==> src/rtl/fetch_redirect_ctrl_if.sv <==
// fetch_redirect_ctrl_if: fetch redirect bus between the redirect sources and the fetch PC controller.
interface fetch_redirect_ctrl_if #(parameter int WIDTH = 31);
   logic           freeze;
   logic           commitRedirect;
   logic [WIDTH:0] commitTarget;
   logic           isJAL;
   logic [WIDTH:0] jalTarget;
   logic           predHit;
   logic [WIDTH:0] predTarget;
   logic [WIDTH:0] nextPC;
   logic           pcValid;
   logic [1:0]     redirectSrc;
   logic [15:0]    redirectCount;
   modport master (
      output freeze, commitRedirect, commitTarget, isJAL, jalTarget, predHit, predTarget,
      input  nextPC, pcValid, redirectSrc, redirectCount
   );
   modport slave (
      input  freeze, commitRedirect, commitTarget, isJAL, jalTarget, predHit, predTarget,
      output nextPC, pcValid, redirectSrc, redirectCount
   );
endinterface

==> src/rtl/fetch_redirect_ctrl.sv <==
// fetch_redirect_ctrl: fetch PC select (commit > JAL > prediction > +4) with post-commit recovery bubble.
// Define FETCH_REDIRECT_PERF_EN to enable the saturating commit-redirect counter.
module fetch_redirect_ctrl #(
   parameter int                WIDTH          = 31,
   parameter logic [WIDTH:0]    RESET_VECTOR   = '0,
   parameter int                RECOVER_CYCLES = 2
) (
   input logic                  clk,
   input logic                  globalReset,
   fetch_redirect_ctrl_if.slave bus
);
   typedef enum logic {RUN, RECOVER} state_t;
   localparam logic [2:0]     CNT_INIT = 3'(RECOVER_CYCLES);
   localparam logic [WIDTH:0] PC_STEP  = (WIDTH+1)'(4);
   state_t         state, state_n;
   logic [2:0]     cnt, cnt_n;
   logic [WIDTH:0] pc, pc_n;
   logic [1:0]     src, src_n;
   always_ff @(posedge clk or posedge globalReset) begin
      if (globalReset) begin
         state <= RUN;
         cnt   <= '0;
         pc    <= RESET_VECTOR;
         src   <= 2'b00;
      end else begin
         state <= state_n;
         cnt   <= cnt_n;
         pc    <= pc_n;
         src   <= src_n;
      end
   end
   // commit overrides everything; recovery drains the bubble regardless of freeze
   always_comb begin
      state_n = state;
      cnt_n   = cnt;
      pc_n    = pc;
      src_n   = src;
      if (bus.commitRedirect) begin
         pc_n    = bus.commitTarget;
         src_n   = 2'b11;
         state_n = RECOVER_CYCLES > 0 ? RECOVER : RUN;
         cnt_n   = CNT_INIT;
      end else if (state == RECOVER) begin
         state_n = cnt > 3'd1 ? RECOVER : RUN;
         cnt_n   = cnt > 3'd1 ? cnt - 3'd1 : 3'd0;
      end else if (!bus.freeze) begin
         pc_n  = bus.isJAL ? bus.jalTarget : bus.predHit ? bus.predTarget : pc + PC_STEP;
         src_n = bus.isJAL ? 2'b10 : bus.predHit ? 2'b01 : 2'b00;
      end
   end
   assign bus.nextPC      = pc;
   assign bus.redirectSrc = src;
   assign bus.pcValid     = state == RUN;
`ifdef FETCH_REDIRECT_PERF_EN
   logic [15:0] perf_cnt;
   always_ff @(posedge clk or posedge globalReset) begin
      if (globalReset) perf_cnt <= '0;
      else if (bus.commitRedirect && perf_cnt != 16'hFFFF) perf_cnt <= perf_cnt + 16'd1;
   end
   assign bus.redirectCount = perf_cnt;
`else
   assign bus.redirectCount = 16'h0000;
`endif
endmodule

==> src/flat_wrapper.sv <==
// flat-port wrapper written by rule: the top's interface ports become plain ports
module fetch_redirect_ctrl_flat 
#(
   parameter int                WIDTH          = 31,
   parameter logic [WIDTH:0]    RESET_VECTOR   = '0,
   parameter int                RECOVER_CYCLES = 2
)
  (clk, globalReset, bus_freeze, bus_commitRedirect, bus_commitTarget, bus_isJAL, bus_jalTarget, bus_predHit, bus_predTarget, bus_nextPC, bus_pcValid, bus_redirectSrc, bus_redirectCount);
  fetch_redirect_ctrl_if #(.WIDTH(WIDTH)) bus_i ();
  input logic clk;
  input logic globalReset;
  input wire logic [$bits(bus_i.freeze)-1:0] bus_freeze;
  input wire logic [$bits(bus_i.commitRedirect)-1:0] bus_commitRedirect;
  input wire logic [$bits(bus_i.commitTarget)-1:0] bus_commitTarget;
  input wire logic [$bits(bus_i.isJAL)-1:0] bus_isJAL;
  input wire logic [$bits(bus_i.jalTarget)-1:0] bus_jalTarget;
  input wire logic [$bits(bus_i.predHit)-1:0] bus_predHit;
  input wire logic [$bits(bus_i.predTarget)-1:0] bus_predTarget;
  output wire logic [$bits(bus_i.nextPC)-1:0] bus_nextPC;
  output wire logic [$bits(bus_i.pcValid)-1:0] bus_pcValid;
  output wire logic [$bits(bus_i.redirectSrc)-1:0] bus_redirectSrc;
  output wire logic [$bits(bus_i.redirectCount)-1:0] bus_redirectCount;
  assign bus_i.freeze = bus_freeze;
  assign bus_i.commitRedirect = bus_commitRedirect;
  assign bus_i.commitTarget = bus_commitTarget;
  assign bus_i.isJAL = bus_isJAL;
  assign bus_i.jalTarget = bus_jalTarget;
  assign bus_i.predHit = bus_predHit;
  assign bus_i.predTarget = bus_predTarget;
  assign bus_nextPC = bus_i.nextPC;
  assign bus_pcValid = bus_i.pcValid;
  assign bus_redirectSrc = bus_i.redirectSrc;
  assign bus_redirectCount = bus_i.redirectCount;
  fetch_redirect_ctrl #(.WIDTH(WIDTH), .RESET_VECTOR(RESET_VECTOR), .RECOVER_CYCLES(RECOVER_CYCLES)) u_core (.clk(clk), .globalReset(globalReset), .bus(bus_i));
endmodule
==> config.mk <==
export PLATFORM = ihp-sg13g2
export DESIGN_NAME = fetch_redirect_ctrl_flat
export DESIGN_NICKNAME = d
export VERILOG_FILES = /design/src/rtl/fetch_redirect_ctrl_if.sv /design/src/rtl/fetch_redirect_ctrl.sv /design/src/flat_wrapper.sv
export SDC_FILE = /design/constraint.sdc
export NUM_CORES = 1
export LEC_CHECK = 0
export BUFFER_PORTS_ARGS = -buffer_cell sg13g2_buf_2
export CAP_MARGIN = 30
export CORE_UTILIZATION = 50
export CTS_CLUSTER_DIAMETER = 120
export CTS_CLUSTER_SIZE = 8
export DETAILED_ROUTE_END_ITERATION = 10
export PLACE_DENSITY = 0.91
export SYNTH_ARGS = -nofsm -noshare
export SYNTH_HDL_FRONTEND = slang
export SYNTH_SLANG_ARGS = --single-unit
==> constraint.sdc <==
create_clock -name clk -period 2.29 [get_ports clk]
set_clock_uncertainty 0.05 [all_clocks]
set_input_delay 0 -clock clk [delete_from_list [all_inputs] [get_ports clk]]
set_output_delay 0 -clock clk [all_outputs]
set_load 0.1 [all_outputs]
* Word-level counts from Yosys, hierarchy flattened
Cells that the tools add are included.
** Word-level totals
- Word-level logic and storage cells :: 28
- Bits of input ports :: 102
- Register bits after elaboration :: 38
- Output and inout port bits :: 51
** Cells by class
- Muxes and demuxes :: 16
- Add/sub/neg operators :: 2
- Equality and inequality tests :: 2
- $lt $le $gt $ge :: 1
- Bitwise gates (word level) :: 1
- Reductions and logical operators :: 2
** Operators by type and width (count)
- 32-bit 2-to-1 mux :: 5
- 32-bit by 3-bit adder with 32-bit output (second input constant) :: 1
- 3-bit 2-to-1 mux :: 3
- 2-bit 2-to-1 mux :: 4
- 1-bit 2-to-1 mux :: 4
- 3-bit by 1-bit > comparator with 1-bit output (second input constant) :: 1
- 3-bit by 1-bit subtractor with 3-bit output (second input constant) :: 1
- 2-bit by 1-bit != test with 1-bit output (second input constant) :: 1
- 2-bit != test (second input constant) :: 1
- 2-bit AND reduction :: 1
- 2-bit nonzero test :: 1
- 1-bit inverter :: 1

* Depth between registers and ports, before layout
- Depth in word-level cells :: 6
- Gate-level depth with buffers :: 9
- Depth with buffers taken out :: 5

* Least setup slack after synthesis
No wires, ideal clock.
- Path kind :: flip-flop to flip-flop
- Start point :: reg u_core.pc[2] (netlist: u_core.bus.nextPC[2])
- End point :: reg u_core.pc[28] (netlist: u_core.bus.nextPC[28])
- Setup slack :: 0.623 ns
- Stages on the path, launching flop included :: 9
- Period minus slack after synthesis :: 1.667 ns
- Setup time :: 0.127 ns
- Required time :: 2.113 ns
- Path buffers :: 3
- Data arrival time :: 1.490 ns
- Path through :: dfrbpq_1 > buf_8 > nand4_1 > buf_2 > or4_1 > buf_4 > nor3_2 > mux2_1 > o21ai_1
** Between the ends
- Word-level cells in the longest chain between the ends :: 6
** RTL lines
- start, declared :: line fetch_redirect_ctrl.sv:17 : logic [WIDTH:0] pc, pc_n;
- start signal, assigned :: line fetch_redirect_ctrl.sv:28 : pc <= pc_n;
- 32-bit by 3-bit adder with 32-bit output :: line fetch_redirect_ctrl.sv:47 : pc_n = bus.isJAL ? bus.jalTarget : bus.predHit ? bus.predTarget : pc + PC_STEP;
- 32-bit 2-to-1 mux (2 in series) :: line fetch_redirect_ctrl.sv:47
- 32-bit 2-to-1 mux :: line fetch_redirect_ctrl.sv:46 : end else if (!bus.freeze) begin
- 32-bit 2-to-1 mux :: line fetch_redirect_ctrl.sv:43 : end else if (state == RECOVER) begin
- 32-bit 2-to-1 mux :: line fetch_redirect_ctrl.sv:38 : if (bus.commitRedirect) begin
Every way passes these cells. The select of a mux whose other input is x is not followed.
A chain may end at the register's enable or synchronous reset.

* Final worst setup path
- Start point :: reg u_core.pc[3] (netlist: u_core.bus.nextPC[3])
- End point :: reg u_core.pc[19] (netlist: u_core.bus.nextPC[19])
The elaborated chain is that of the path after synthesis.

==> flow_metrics.py <==
metrics = {
    "sta": {
        "maxSlewHeadroom_pct": 84.2,
        "slew_violations": 0,
        "drv_fanout": 0,
        "fmaxAchievable_mhz": 528,
        "fin_hold_ws_ns": 0.0200,
        "hold_viol": 0,
        "rsz0062_at_grt": "no",
        "fin_crit_sh_pct": 82.7,
        "setup_tns_ns": 0,
        "worst_pin_slew_ns": 0.397,
        "layout_min_cycle_time_ns": 1.89,
        "setup_viol": 0,
    },
    "detailed_routing": {
        "drc": 0,
        "vias": 4195,
        "drt_iter0_drc": 450,
        "via_per_inst": 6.66,
        "wirelength_mm": 18.3,
        "postRouteAntennaNets": 0,
        "avgRoutedWirePerCell_um": 29.1,
        "drt_first_pass_iters": 4,
    },
    "layout": {
        "mostFrequentLayoutCells": "buf_2, o21ai_1, buf_1",
        "finalNonFillerCells": 630,
        "layout-area-overhead-vs-synth_pct": 33.6,
        "drive_gt1_share_pct": 24.4,
        "antennaDiodeCount": 0,
        "utilization_pct": 70.3,
        "mostFrequentLayoutCell": "buf_2",
        "fin_nets": 732,
    },
    "clock_network": {
        "post-cts-setup-buffer-count": 0,
        "cts_resized": 0,
        "cts_made_buffers": 9,
        "htreeDepth": 3,
        "path_clk_slew_ns": 0.05,
        "clock_latency_ns": 0.23,
        "cts_sinks": 38,
        "cts_tree": "done",
        "cts_root_buffer": "buf_4",
        "cts_buffer_depth": 2,
    },
    "setup_path": {
        "critPathLaunchType": "register",
        "crit_fanout": 7,
        "cp_slowest_stage_delay_ns": 0.40,
        "worstSetupPathType": "reg2reg",
        "required_ns": 2.35,
        "critPathSlowestCell": "dlygate4sd3_1",
        "worstSetupEndpointType": "register",
        "critPathArrivalTime_ns": 1.95,
        "path_cells": "nand4_1, nor4_2, and2_1, a221oi_1, a21oi_1, dlygate4sd3_1",
    },
    "global_route": {
        "grt_max_degree": 9,
        "grt_pass1_vias": 3986,
        "grt_overflow_total": 0,
        "grt_first_pass_wirelength_mm": 27.5,
        "grt_usage_pct": 12.1,
        "antenna_found_initial": 0,
    },
    "floorplan": {
        "ios": 153,
        "rows": 27,
        "die_h_um": 142,
        "die_area_um2": 20100,
        "initial_core_util_pct": 52.6,
        "tap_cells": 0,
        "die_x_um": 142,
        "coreArea_um2": 10800,
    },
    "placement": {
        "finalWeightedCongestion": 0.562,
        "io_buffers": 136,
        "dp_hpwl_mm": 14.1,
        "dp.cells": 580,
    },
    "logic_synthesis": {
        "syn_area_um2": 5690,
        "synth_cells": 443,
        "yosys_warnings": 1,
        "syn_avg_cell_area_um2": 12.9,
        "yosys_register_bits": 38,
        "synth.distinct_cells": 36,
        "seq_area_frac_synth_pct": 32.7,
    },
    "worst_hold_path": {
        "worstHoldPathType": "in2async",
    },
    "pwr": {
        "p_total_mw": 2.07,
        "peakVddDrop_v": 0.00340,
        "p_leak_nw": 259,
        "power_density_nw_per_um2": 272,
    },
    "run_status": {
        "run_status": "finished, final reports clean",
    },
    "flow_run": {
        "maxCapViolCount": 0,
    },
}
[through the flow]
| step | cell area, µm² | worst slack, ns |
|---|---|---|
| 5_1_grt | 7610 | 0.305 |
| 4_1_cts | 7610 | 0.445 |
| 6_report | 7610 | 0.397 |
| 3_5_place_dp | 6830 | 0.671 |
| 2_1_floorplan | 5800 | 0.623 |
| 3_3_place_gp | 6830 | 0.799 |
[synthesized netlist by cell type, drive strengths merged]
| master | instances | share of area [%] |
|---|---|---|
| a21o | 9 | 2.0 |
| a21oi | 35 | 5.6 |
| a221oi | 15 | 3.8 |
| a22oi | 29 | 5.5 |
| and2 | 6 | 0.96 |
| and3 | 4 | 0.89 |
| and4 | 4 | 1.1 |
| buf | 60 | 9.5 |
| dfrbpq | 38 | 33 |
| inv | 25 | 2.4 |
| mux2 | 5 | 1.6 |
| nand2 | 43 | 5.5 |
| nand2b | 8 | 1.3 |
| nand3 | 21 | 3.3 |
| nand3b | 2 | 0.45 |
| nand4 | 15 | 2.9 |
| nor2 | 24 | 3.1 |
| nor2b | 9 | 1.4 |
| nor3 | 11 | 2.0 |
| nor4 | 11 | 2.7 |
| o21ai | 60 | 9.6 |
| or2 | 4 | 0.64 |
| or3 | 2 | 0.45 |
| or4 | 1 | 0.25 |
| tielo | 1 | 0.13 |
| xor2 | 1 | 0.25 |
[state kept, by name, indices dropped and copies added (netlist names)]
name and cells:
u_core.bus.redirectSrc 2, u_core.state 1, u_core.bus.nextPC 32, u_core.cnt 3
[report_power, final]
group          switching (mW)  internal (mW)
Combinational           0.510          0.216
Sequential             0.0612          0.964
Clock                   0.170          0.147
Total                   0.741           1.33
[routing by layer]
metal	share of wire (%)	up-vias	routed length (µm)	GRT usage, %
Metal5	0.25	-	46	0
Metal4	8.0	8	1470	0.810
Metal3	43	265	7880	18.0
Metal2	49	1962	8930	31.1
Metal1	-	1960	-	-
[worst paths after layout]
check,from,end,slack (ns),cells after the start
max,u_core.bus.nextPC[3]$_DFFE_PP0P_,u_core.bus.nextPC[19]$_DFFE_PP0P_,0.40,6
min,globalReset,u_core.bus.nextPC[20]$_DFFE_PP0P_,0.02,2
max reg2reg,u_core.bus.nextPC[3]$_DFFE_PP0P_,u_core.bus.nextPC[19]$_DFFE_PP0P_,0.40,6
min reg2reg,u_core.cnt[2]$_DFFE_PP0P_,u_core.cnt[2]$_DFFE_PP0P_,0.25,2
max in group asynchronous,globalReset,u_core.bus.nextPC[16]$_DFFE_PP0P_,1.56,4
min in group clk,bus_predTarget[26],u_core.bus.nextPC[26]$_DFFE_PP0P_,0.02,5
[kinds of logic (layout without fill, tap and decap cells)]
group                     count (synthesis)  after routing  share of synthesized area, %
AOI/OAI and AO/OA                       148            148                          26.5
muxes                                     5              5                          1.59
xor gates and xnor gates                  1              1                         0.255
DFF                                      38             38                          32.7
buffers and inverters                    85            257                          11.9
and+or+nand+nor                         165            165                          26.9
other                                     1             16                         0.127
[worst max-delay path: cells and delay by family, from the launching register on]
family / cells / cell delay, ns
and+or+nand+nor: 3 / 0.84
DFF: 1 / 0.26
buffers and inverters: 1 / 0.40
AOI/OAI and AO/OA: 2 / 0.22
[cell type report]
class / count / area (µm²)
Clock inverter: 2 / 10.9
Inverter: 25 / 138
Clock buffer: 9 / 131
Multi-Input combinational cell: 319 / 3150
Tie cell: 16 / 116
Fill cell: 504 / 3220
Timing Repair Buffer: 221 / 2200
Sequential cell: 38 / 1860
[repair_timing]
action,CTS,global route
hold endpoints to repair,31,0
hold buffers,39,0
endpoints found under the setup margin,0,0
(Power assumes the default switching activity.)
